===== src/rtl/apb_rr_master.sv =====
// APB master with round-robin arbitration. NUM_REQ requesters share a single
// APB slave. The slave has no pready, so a transfer always takes a fixed
// number of cycles. Read data is sampled in the cycle after ACCESS, which is
// when the slave presents prdata.
module apb_rr_master #(
  parameter int NUM_REQ = 4,
  parameter int ADDR_W  = 8,
  parameter int DATA_W  = 32
) (
  input  logic                      clk,
  input  logic                      rst_n,
  input  logic [NUM_REQ-1:0]        req,
  input  logic [NUM_REQ-1:0]        req_write,
  input  logic [NUM_REQ*ADDR_W-1:0] req_addr,
  input  logic [NUM_REQ*DATA_W-1:0] req_wdata,
  output logic [NUM_REQ-1:0]        gnt,
  output logic [NUM_REQ-1:0]        done,
  output logic [DATA_W-1:0]         rdata,
  output logic                      psel,
  output logic                      penable,
  output logic                      pwrite,
  output logic [ADDR_W-1:0]         paddr,
  output logic [DATA_W-1:0]         pwdata,
  input  logic [DATA_W-1:0]         prdata
);

  localparam int IDX_W = (NUM_REQ > 1) ? $clog2(NUM_REQ) : 1;
  localparam logic [NUM_REQ-1:0] ONE_HOT0 = NUM_REQ'(1);

  typedef enum logic [1:0] {IDLE, SETUP, ACCESS, CAPTURE} state_t;

  state_t             state_reg;
  logic [IDX_W-1:0]   rr_ptr_reg;
  logic [IDX_W-1:0]   owner_reg;
  logic [IDX_W-1:0]   winner;
  logic [IDX_W-1:0]   cand;
  logic               winner_valid;
  logic [1:0]         rst_sync_reg;
  logic               rst_int_n;

  logic [ADDR_W-1:0]  addr_arr  [NUM_REQ];
  logic [DATA_W-1:0]  wdata_arr [NUM_REQ];

  // Unpack the flat requester buses into per-requester arrays.
  generate
    for (genvar gi = 0; gi < NUM_REQ; gi++) begin : g_unpack
      assign addr_arr[gi]  = req_addr[gi*ADDR_W +: ADDR_W];
      assign wdata_arr[gi] = req_wdata[gi*DATA_W +: DATA_W];
    end
  endgenerate

  // Reset synchronizer: assertion is immediate, release is aligned to clk.
  always_ff @(posedge clk or negedge rst_n) begin
    if (!rst_n) rst_sync_reg <= 2'b00;
    else        rst_sync_reg <= {rst_sync_reg[0], 1'b1};
  end
  assign rst_int_n = rst_sync_reg[1];

  // Round-robin pick: scan from farthest to nearest after the pointer, so
  // the last hit is the first requester following the previous winner.
  always_comb begin
    winner       = '0;
    winner_valid = 1'b0;
    cand         = '0;
    for (int k = NUM_REQ; k >= 1; k--) begin
      cand = IDX_W'((int'(rr_ptr_reg) + k) % NUM_REQ);
      if (req[cand]) begin
        winner       = cand;
        winner_valid = 1'b1;
      end
    end
  end

  // Transfer sequencer. All bus and handshake outputs are registered here.
  always_ff @(posedge clk or negedge rst_int_n) begin
    if (!rst_int_n) begin
      state_reg  <= IDLE;
      rr_ptr_reg <= IDX_W'(NUM_REQ - 1);
      owner_reg  <= '0;
      gnt        <= '0;
      done       <= '0;
      rdata      <= '0;
      psel       <= 1'b0;
      penable    <= 1'b0;
      pwrite     <= 1'b0;
      paddr      <= '0;
      pwdata     <= '0;
    end else begin
      gnt  <= '0;
      done <= '0;
      case (state_reg)
        IDLE: begin
          if (winner_valid) begin
            paddr      <= addr_arr[winner];
            pwdata     <= wdata_arr[winner];
            pwrite     <= req_write[winner];
            psel       <= 1'b1;
            penable    <= 1'b0;
            gnt        <= ONE_HOT0 << winner;
            rr_ptr_reg <= winner;
            owner_reg  <= winner;
            state_reg  <= SETUP;
          end
        end
        SETUP: begin
          penable   <= 1'b1;
          state_reg <= ACCESS;
        end
        ACCESS: begin
          psel    <= 1'b0;
          penable <= 1'b0;
          if (pwrite) begin
            done      <= ONE_HOT0 << owner_reg;
            state_reg <= IDLE;
          end else begin
            state_reg <= CAPTURE;
          end
        end
        CAPTURE: begin
          rdata     <= prdata;
          done      <= ONE_HOT0 << owner_reg;
          state_reg <= IDLE;
        end
        default: state_reg <= IDLE;
      endcase
    end
  end

endmodule


===== config.mk =====
export PLATFORM = ihp-sg13g2
export DESIGN_NAME = apb_rr_master
export DESIGN_NICKNAME = d
export VERILOG_FILES = /design/src/rtl/apb_rr_master.sv
export SDC_FILE = /design/constraint.sdc
export NUM_CORES = 1
export LEC_CHECK = 0
export BUFFER_PORTS_ARGS = -buffer_cell sg13g2_buf_4
export CAP_MARGIN = 20
export CORE_AREA = 20 20 210 213
export CTS_CLUSTER_DIAMETER = 150
export DETAILED_ROUTE_END_ITERATION = 8
export DIE_AREA = 0 0 230 233
export GPL_TIMING_DRIVEN = 0
export PLACE_DENSITY = 0.63
export SLEW_MARGIN = 20
export SYNTH_ARGS = -nofsm -noshare
export SYNTH_HDL_FRONTEND = slang
export SYNTH_SLANG_ARGS = --single-unit

===== constraint.sdc =====
create_clock -name clk -period 2.57 [get_ports clk]
set_input_delay 0.514 -clock clk [delete_from_list [all_inputs] [get_ports clk]]
set_output_delay 0.514 -clock clk [all_outputs]
set_load 0.01 [all_outputs]

==> flow_summary.ini, run 1 <==
[timing]
final_critical_path_setup_slack_ns = 0.616
worst_slew_pin_slew_ns = 0.365
final_clock_period_utilization_by_the_worst_path = 0.760
number_of_hold_slack_violations_in_the_final_timing_report = 0
final_setup_fails = 0
drv_fanout = 1
fmax_ghz = 0.512
rel_slew_slack = 0.854
rsz0062_at_grt = false
min_period_ns = 1.95
maximum_clock_skew_at_final_layout_ns = 0.00704
final_max_slew_viol_count = 0

[clocking]
cts_root_buffer = sg13g2_buf_8
clk_pin_slew_ns = 0.03
cts_max_path_buffers = 2
cts_hold_buf = 0
cts.repair_timing.setup_buffer_count = 0
post_cts.resized_instances = 0
cts-htree-levels = 4
cts_inserted_buffers = 17
tritoncts = built
worstSkewPairLatency_ns = 0.31
clk_sink_count = 91

[detailed_routing]
wl_per_cell_microns = 32.5
ant_nets = 0
drt_first_iter_violations = 250
drc_violations = 0
dr.pass1.iters = 4
via_count = 5708
drt_via_density = 5.51
postRouteWirelength_microns = 33600

[global_route]
global_route.overflow_total = 0
antenna_violations_before_repair = 0
grt_start_max_net_pins = 17
first_pass_grt_wire_length_microns = 48800
vias_in_the_first_global_route = 6214
gr_usage_total = 0.0836

[critical_path]
critical_path_required_ns = 2.75
critPathMostFrequentCell = sg13g2_buf_1
crit_path_end_kind = flip-flop
cp_max_fo = 8
slowest_delay_ns = 0.30
setup.worst_path.class = in -> reg
timing.critical_path.arrival_ns = 2.14
cp-start-kind = primary input
timing.critical_path.cells = buf_16, buf_1, or4_1, buf_4, and2_2, buf_8, buf_1, buf_16, buf_1, nor2_2, nor2_1, a21o_1
cell_type_of_the_slowest_stage_on_the_worst_timing_path = sg13g2_buf_1

[job]
maxCapViolations = 0

[floorplan]
core_sq_um = 35800
ios = 285
die-area_sq_um = 53600
core.rowCount = 50
initial_utilization = 0.299
chipWidth_microns = 230
die_y_microns = 233
tap_cells = 0

[hold_path]
worstHoldPathType = reg -> reg

[status]
failed_checks = max-fanout violations
run_status = complete, but fails checks

[synthesis]
ys_seq_area_frac = 0.417
syn_area_cell_sq_um = 15.8
ys.warnings.count = 1
synth_area_sq_um = 10700
synth_seq_cells = 91
yosysTopAreaCell = sg13g2_dfrbpq_1
synth_fp_nets = 878
synth_largest_type_area_fraction = 0.417
ys_types = 30
post_synth_main_area_contributors = sg13g2_dfrbpq_1, sg13g2_mux2_1, sg13g2_o21ai_1
synthCells = 676

[placed_design]
hpwl_microns = 28200
buffer_ports.inserted = 280
routabilityCongestion = 0.577
post_dp_cell_area_sq_um = 15200
placement.setup.worst_slack_ns = 0.277

[layout]
finalNetCount = 1234
area.growth.synth_to_final_pct = 49.1
layout.filler_cells = 2183
seq_area_sq_um = 4460
diodes = 0
multi_input_comb_area_sq_um = 4800
stdcell_area_sq_um = 16000
layout_top_registers = pwdata (32), rdata (32), paddr (8)
drive_above_1_share = 0.351

[power]
cellLeakagePower_uw = 1.38
power_density_nw_per_um2 = 505
vdd_drop_max_v = 0.00915
[synthesized netlist by cell type]
cell / count
sg13g2_nor2_2: 12
sg13g2_a21o_2: 1
sg13g2_buf_2: 15
sg13g2_a21o_1: 17
sg13g2_nand3_1: 20
sg13g2_nor3_1: 31
sg13g2_dfrbpq_1: 91
sg13g2_nor2_1: 29
sg13g2_a221oi_1: 18
sg13g2_and2_1: 25
sg13g2_inv_4: 1
sg13g2_or4_1: 1
sg13g2_a21oi_1: 24
sg13g2_a21oi_2: 2
sg13g2_mux2_1: 74
sg13g2_nand2_1: 32
sg13g2_nand2_2: 1
sg13g2_and2_2: 1
sg13g2_inv_1: 83
sg13g2_buf_1: 8
sg13g2_buf_4: 10
sg13g2_o21ai_1: 107
sg13g2_or2_1: 3
sg13g2_nand2b_1: 27
sg13g2_and3_1: 1
sg13g2_or3_1: 1
sg13g2_buf_8: 19
sg13g2_buf_16: 4
sg13g2_tiehi: 1
sg13g2_nor2b_1: 17
[layout by cell type (no fill, tap or decap), drive strengths merged]
cell,instances
a21o,18
a21oi,26
a221oi,18
and2,26
and3,1
buf,410
dfrbpq,91
inv,89
mux2,74
nand2,33
nand2b,27
nand3,20
nor2,41
nor2b,17
nor3,31
o21ai,107
or2,3
or3,1
or4,1
tiehi,1
[cell families after synthesis]
logic type	synth area share
AND/OR/NAND/NOR	0.164
flip-flops	0.417
other	0.000678
multiplexers	0.125
buffers and inverters	0.134
AO/OA/AOI/OAI	0.160
[critical path, delay by kind of cell]
| family | cells | cell delay, ns |
|---|---|---|
| AND/OR/NAND/NOR | 4 | 0.40 |
| AO/OA/AOI/OAI | 1 | 0.12 |
| buffers and inverters | 7 | 1.09 |
[final cells by class]
type	instances	share of cell area
flip-flops and latches	91	0.279
repair buffers	337	0.281
inverters	84	0.0290
tie cells	1	0.000455
clock inverters	5	0.00171
plain buffers	56	0.0607
clock buffers	17	0.0470
multi-input cells	444	0.301
[routing by layer]
layer,GRT usage,wire length (microns)
Metal5,0,7
Metal2,0.192,16700
Metal3,0.145,16300
Metal4,0.00178,592
[worst paths after layout]
| check | from | endpoint | slack (ns) | cells past startpoint |
|---|---|---|---|---|
| max in group asynchronous | rst_sync_reg[1]$_DFF_PN0_ | done[2]$_DFF_PN0_ | 1.06 | 5 |
| min in group asynchronous | rst_n | rst_sync_reg[1]$_DFF_PN0_ | 0.39 | 1 |
| worst min register to register | rst_sync_reg[0]$_DFF_PN0_ | rst_sync_reg[1]$_DFF_PN0_ | 0.19 | 0 |
| worst max register to register | state_reg[0]$_DFFE_PN0P_ | pwrite$_DFFE_PN0P_ | 0.86 | 10 |
| worst max-delay path | req[3] | pwrite$_DFFE_PN0P_ | 0.62 | 12 |
| worst min-delay path | rst_sync_reg[0]$_DFF_PN0_ | rst_sync_reg[1]$_DFF_PN0_ | 0.19 | 0 |
[report_power, final]
| group | switching, uW | internal, uW | total (uW) |
|---|---|---|---|
| logic | 1660 | 1950 | 3610 |
| clock network | 462 | 938 | 1400 |
| registers | 229 | 2820 | 3050 |
| total | 2350 | 5710 | 8060 |
[stage by stage]
step | hold WS [ns] | setup TNS (ns) | power [uW] | std cells | util
2_1_floorplan | 0.184 | 0 | 5100 | 676 | -
4_1_cts | 0.192 | 0 | 8160 | 1035 | 0.445
3_3_place_gp | 0.185 | -5.50 | 6540 | 956 | 0.412
5_1_grt | 0.199 | 0 | 8560 | 1035 | 0.445
6_report | 0.192 | 0 | 8060 | 1035 | 0.445
3_5_place_dp | 0.184 | 0 | 6720 | 1013 | 0.424
No activity file was read; power rests on OpenSTA's default activity.
==> run 2: changes to the inputs <==
Settings changed: PLACE_DENSITY 0.63 to 0.65.
Clock period 2.57 ns to 1.66 ns, I/O delays scaled along.
==> run 2 against run 1 <==
Against the previous run:
- first-iteration DRC count up 11%
- the flow still finishes with violations (max-fanout violations)
- clock skew up 0.0072 ns
- critical path depth unchanged
- final cell count up 0.97%
- critical path type unchanged
- largest cell class unchanged
- flip-flop and latch count unchanged
==> flow_summary.ini, run 2 (synthesized netlist as in run 1, its figures left out) <==
[global_route]
gr_usage_total = 0.0832
antenna_violations_before_repair = 0
vias_in_the_first_global_route = 6302
global_route.overflow_total = 0
first_pass_grt_wire_length_microns = 49000
grt_start_max_net_pins = 17

[detailed_routing]
postRouteWirelength_microns = 33600
wl_per_cell_microns = 32.2
routed-wl-metal3_microns = 16000
drt_first_iter_violations = 277
drt_via_density = 5.52
drc_violations = 0
dr.pass1.iters = 4
top_signal_layer_used = Metal4
metal2Wirelength_microns = 16800
ant_nets = 0
route.metal4.wl_microns = 863
via_count = 5773

[timing]
rsz0062_at_grt = false
number_of_hold_slack_violations_in_the_final_timing_report = 0
fmax_ghz = 0.650
final_setup_fails = 0
drv_fanout = 1
min_period_ns = 1.54
worst_slew_pin_slew_ns = 0.283
finalSetupTns_ns = 0
rel_slew_slack = 0.887
final_clock_period_utilization_by_the_worst_path = 0.927
maximum_clock_skew_at_final_layout_ns = 0.0142
final_max_slew_viol_count = 0

[floorplan]
tap_cells = 0
initial_utilization = 0.299
ios = 285
die-area_sq_um = 53600
chipWidth_microns = 230
die_y_microns = 233
core_sq_um = 35800
core.rowCount = 50

[clocking]
clk_sink_count = 91
tritoncts = built
worstSkewPairLatency_ns = 0.30
cts_hold_buf = 0
cts-htree-levels = 4
cts_max_path_buffers = 2
cts_inserted_buffers = 17
cts.repair_timing.setup_buffer_count = 0
cts_root_buffer = sg13g2_buf_8
clk_pin_slew_ns = 0.03

[layout]
finalNetCount = 1234
drive_above_1_share = 0.354
layout_top_registers = pwdata (32), rdata (32), paddr (8)
final_core_util = 0.448
stdcell_area_sq_um = 16000
layout.filler_cells = 2191
most-common-layout-cells = sg13g2_buf_4, sg13g2_o21ai_1, sg13g2_dfrbpq_1, sg13g2_inv_1, sg13g2_mux2_1
diodes = 0
multi_input_comb_area_sq_um = 4800
seq_area_sq_um = 4460
area.growth.synth_to_final_pct = 50.0
layout_commonest_cell = sg13g2_buf_4

[placed_design]
hpwl_microns = 28400
routabilityCongestion = 0.579
buffer_ports.inserted = 280
post_dp_cell_area_sq_um = 15200

[critical_path]
critical_path_required_ns = 1.84
setup.worst_path.class = in -> reg
cp-start-kind = primary input
cp_max_fo = 8
crit_path_end_kind = flip-flop
timing.critical_path.arrival_ns = 1.72

[job]
maxCapViolations = 0

[power]
cellLeakagePower_uw = 1.38
vdd_drop_max_v = 0.0227
total_power_uw = 12600
power_density_nw_per_um2 = 785

[hold_path]
worstHoldPathType = reg -> reg

[status]
run_status = complete, but fails checks
failed_checks = max-fanout violations
[run 2: changes by cell type in the layout (fill, tap and decap cells not counted), sizes merged]
cell / before / now
buf: 410 / 420
[run 2: area by class of cell]
cell class,count,area share
flip-flops and latches,91,0.278
inverters,84,0.0288
multi-input cells,444,0.299
tie cells,1,0.000452
clock buffers,27,0.0512
repair buffers,337,0.280
plain buffers,56,0.0604
clock inverters,5,0.00170
[run 2: metrics by stage]
step / hold slack, ns / cells / setup WS [ns]
global route: 0.174 / 1045 / 0.0125
CTS: 0.189 / 1045 / 0.0311
global placement: 0.187 / 956 / 0.0798
detailed placement: 0.184 / 1013 / -0.460
finish: 0.192 / 1045 / 0.121
floorplan: 0.184 / 676 / 0.383
[run 2: path summary, 6_finish.rpt]
kind	startpoint	endpoint	slack [ns]	depth (start not counted)
max in group asynchronous	rst_sync_reg[1]$_DFF_PN0_	paddr[0]$_DFFE_PN0P_	0.33	4
min in group asynchronous	rst_n	rst_sync_reg[1]$_DFF_PN0_	0.21	1
max	req[3]	pwdata[11]$_DFFE_PN0P_	0.12	12
min reg2reg	rst_sync_reg[0]$_DFF_PN0_	rst_sync_reg[1]$_DFF_PN0_	0.19	0
min	rst_sync_reg[0]$_DFF_PN0_	rst_sync_reg[1]$_DFF_PN0_	0.19	0
max reg2reg	rr_ptr_reg[0]$_DFFE_PN1P_	pwdata[27]$_DFFE_PN0P_	0.14	9
[run 2: report_power, final]
group / switching, uW / internal [uW] / total (uW)
registers: 355 / 4370 / 4730
clock network: 729 / 1520 / 2250
logic: 2590 / 3030 / 5620
total: 3670 / 8920 / 12600
[run 2: routing by layer]
| layer | vias to the layer above | global-route usage |
|---|---|---|
| Metal1 | 3059 | - |
| Metal4 | 0 | 0.00226 |
| Metal5 | - | 0 |
| Metal2 | 2632 | 0.193 |
| Metal3 | 82 | 0.142 |
[run 2: worst max-delay path, cell delays in order]
cell,delay (ns)
sg13g2_buf_16,0.06
sg13g2_buf_1,0.14
sg13g2_or4_1,0.23
sg13g2_buf_4,0.09
sg13g2_nand2_2,0.04
sg13g2_buf_8,0.07
sg13g2_buf_2,0.17
sg13g2_buf_8,0.12
sg13g2_buf_1,0.19
sg13g2_a221oi_1,0.08
sg13g2_a21oi_1,0.11
sg13g2_a21o_1,0.08
[run 2: what timing repair did]
action                     4_1_cts  5_1_grt
pin swaps                        0        0
resized for setup                2        5
setup endpoints to repair       32       30
==> run 3: changes to the inputs <==
Settings changed: CTS_BUF_LIST set to sg13g2_buf_2 sg13g2_buf_4 sg13g2_buf_8.
==> run 3 against run 2 <==
Against the previous run:
- the run still ends with max-fanout violations unresolved
- via count down 0.35%
- final area down 2.0%
- clock-buffer cell count did not move
- combinational power about the same
- routed wire length down 0.17%
- sequential share of layout area rose by 0.57 points
- non-clock buffer count stayed put
- maximum frequency increased by 0.16%
==> flow_summary.ini, run 3 (synthesized netlist as in run 1, its figures left out) <==
[status]
run_status = complete, but fails checks
failed_checks = max-fanout violations

[floorplan]
initial_utilization = 0.299
chipWidth_microns = 230
ios = 285
tap_cells = 0
core.rowCount = 50
core_sq_um = 35800
die_y_microns = 233
die-area_sq_um = 53600

[layout]
diodes = 0
layout_top_registers = pwdata (32), rdata (32), paddr (8)
finalNetCount = 1234
most-common-layout-cells = sg13g2_buf_4, sg13g2_o21ai_1, sg13g2_dfrbpq_1, sg13g2_inv_1, sg13g2_mux2_1
layout.filler_cells = 2213
seq_area_sq_um = 4460
area.growth.synth_to_final_pct = 47.0
stdcell_area_sq_um = 15700
drive_above_1_share = 0.368
layout_commonest_cell = sg13g2_buf_4
multi_input_comb_area_sq_um = 4800

[detailed_routing]
wl_per_cell_microns = 32.1
via_count = 5753
dr.pass1.iters = 4
postRouteWirelength_microns = 33500
drt_first_iter_violations = 257
drt_via_density = 5.51
drc_violations = 0
ant_nets = 0

[critical_path]
timing.critical_path.arrival_ns = 1.66
slowest_delay_ns = 0.21
crit_path_end_kind = flip-flop
setup.worst_path.class = in -> reg
cell_type_of_the_slowest_stage_on_the_worst_timing_path = sg13g2_or4_1
timing.critical_path.cells = buf_16, buf_2, or4_1, buf_4, nand2_2, buf_8, buf_2, buf_8, buf_1, a221oi_1, a21oi_1, a21o_1
worst-r2r-setup-slack_ns = 0.13
critical_path_required_ns = 1.78
cp_max_fo = 8
cp-start-kind = primary input
reg2reg_depth = 9

[power]
vdd_drop_max_v = 0.0254
net-switching-power_uw = 3570
power_frac_clock = 0.126
cellLeakagePower_uw = 1.39
seqPwrFrac = 0.399
power_report.internal_total_uw = 8280
power_density_nw_per_um2 = 754
power.combinational.fraction = 0.475
total_power_uw = 11900
power.share.switching = 0.301

[hold_path]
worstHoldPathType = reg -> reg
worst_hold_path.num_cells = 0

[timing]
final_setup_fails = 0
finalSetupTns_ns = 0
min_period_ns = 1.54
rel_slew_slack = 0.883
final_clock_period_utilization_by_the_worst_path = 0.926
drv_fanout = 1
maximum_clock_skew_at_final_layout_ns = 0.00833
number_of_hold_slack_violations_in_the_final_timing_report = 0
rsz0062_at_grt = false
final_critical_path_setup_slack_ns = 0.124
fmax_ghz = 0.651
worst_slew_pin_slew_ns = 0.293
final_max_slew_viol_count = 0

[clocking]
clk_pin_slew_ns = 0.03
clk_sink_count = 91
tritoncts = built
cts_root_buffer = sg13g2_buf_8
worstSkewPairLatency_ns = 0.24
cts_max_path_buffers = 2
cts-htree-levels = 4
cts_inserted_buffers = 17
cts.repair_timing.setup_buffer_count = 0

[placed_design]
buffer_ports.inserted = 280
post_dp_cell_area_sq_um = 15200
placement.setup.worst_slack_ns = -0.460
routabilityCongestion = 0.579
hpwl_microns = 28400

[global_route]
vias_in_the_first_global_route = 6307
antenna_violations_before_repair = 0
gr_usage_total = 0.0833
grt_start_max_net_pins = 17
global_route.overflow_total = 0
first_pass_grt_wire_length_microns = 48900

[job]
maxCapViolations = 0
==> run 3: cell types whose count changed in the layout (fill, tap and decap cells not counted) <==
cell | previous run | this run
sg13g2_buf_16 | 20 | 4
sg13g2_buf_2 | 20 | 35
sg13g2_buf_1 | 69 | 54
sg13g2_buf_8 | 20 | 36
==> run 3: final cells by class <==
class,instances,area share
Buffer,56,0.0616
Clock buffer,27,0.0313
Tie cell,1,0.000462
Inverter,84,0.0294
Clock inverter,5,0.00173
Sequential cell,91,0.284
Timing Repair Buffer,337,0.286
Multi-Input combinational cell,444,0.305
==> run 3: timing repair <==
item | 4_1_cts | 5_1_grt
endpoints found under the setup margin | 36 | 32
pin swaps | 0 | 0
cloned | 0 | 0
hold buffers | 0 | 0
resized for setup | 4 | 8
==> run 3: power by group through the flow <==
stage | clock [uW] | combinational, uW | sequential, uW
after floorplan | 0 | 3010 | 4880
after global placement | 0 | 5350 | 4760
after detailed placement | 0 | 5650 | 4760
after CTS | 1530 | 5670 | 4730
after global routing | 1610 | 6170 | 4800
final | 1490 | 5630 | 4720
==> run 3: critical path, delay by kind of cell <==
family	cells	cell delay, ns
compound gates	3	0.27
buf+inv	7	0.80
simple gates	2	0.25
==> run 3: worst paths after layout <==
path,start,to
max reg2reg,rr_ptr_reg[0]$_DFFE_PN1P_,pwdata[27]$_DFFE_PN0P_
min,rst_sync_reg[0]$_DFF_PN0_,rst_sync_reg[1]$_DFF_PN0_
max in group asynchronous,rst_sync_reg[1]$_DFF_PN0_,paddr[0]$_DFFE_PN0P_
min reg2reg,rst_sync_reg[0]$_DFF_PN0_,rst_sync_reg[1]$_DFF_PN0_
max,req[3],pwdata[9]$_DFFE_PN0P_
min in group asynchronous,rst_n,rst_sync_reg[1]$_DFF_PN0_
==> run 3: layer usage <==
layer   wire (microns)  GRT usage
Metal5               0          0
Metal4             745    0.00226
Metal3           16000      0.143
Metal2           16800      0.193
==> run 3: metrics by stage <==
stage	cells	hold slack (ns)	utilization
6_report	1045	0.193	0.439
3_3_place_gp	956	0.187	0.412
3_5_place_dp	1013	0.184	0.424
4_1_cts	1045	0.193	0.438
5_1_grt	1045	0.199	0.439
2_1_floorplan	676	0.184	-
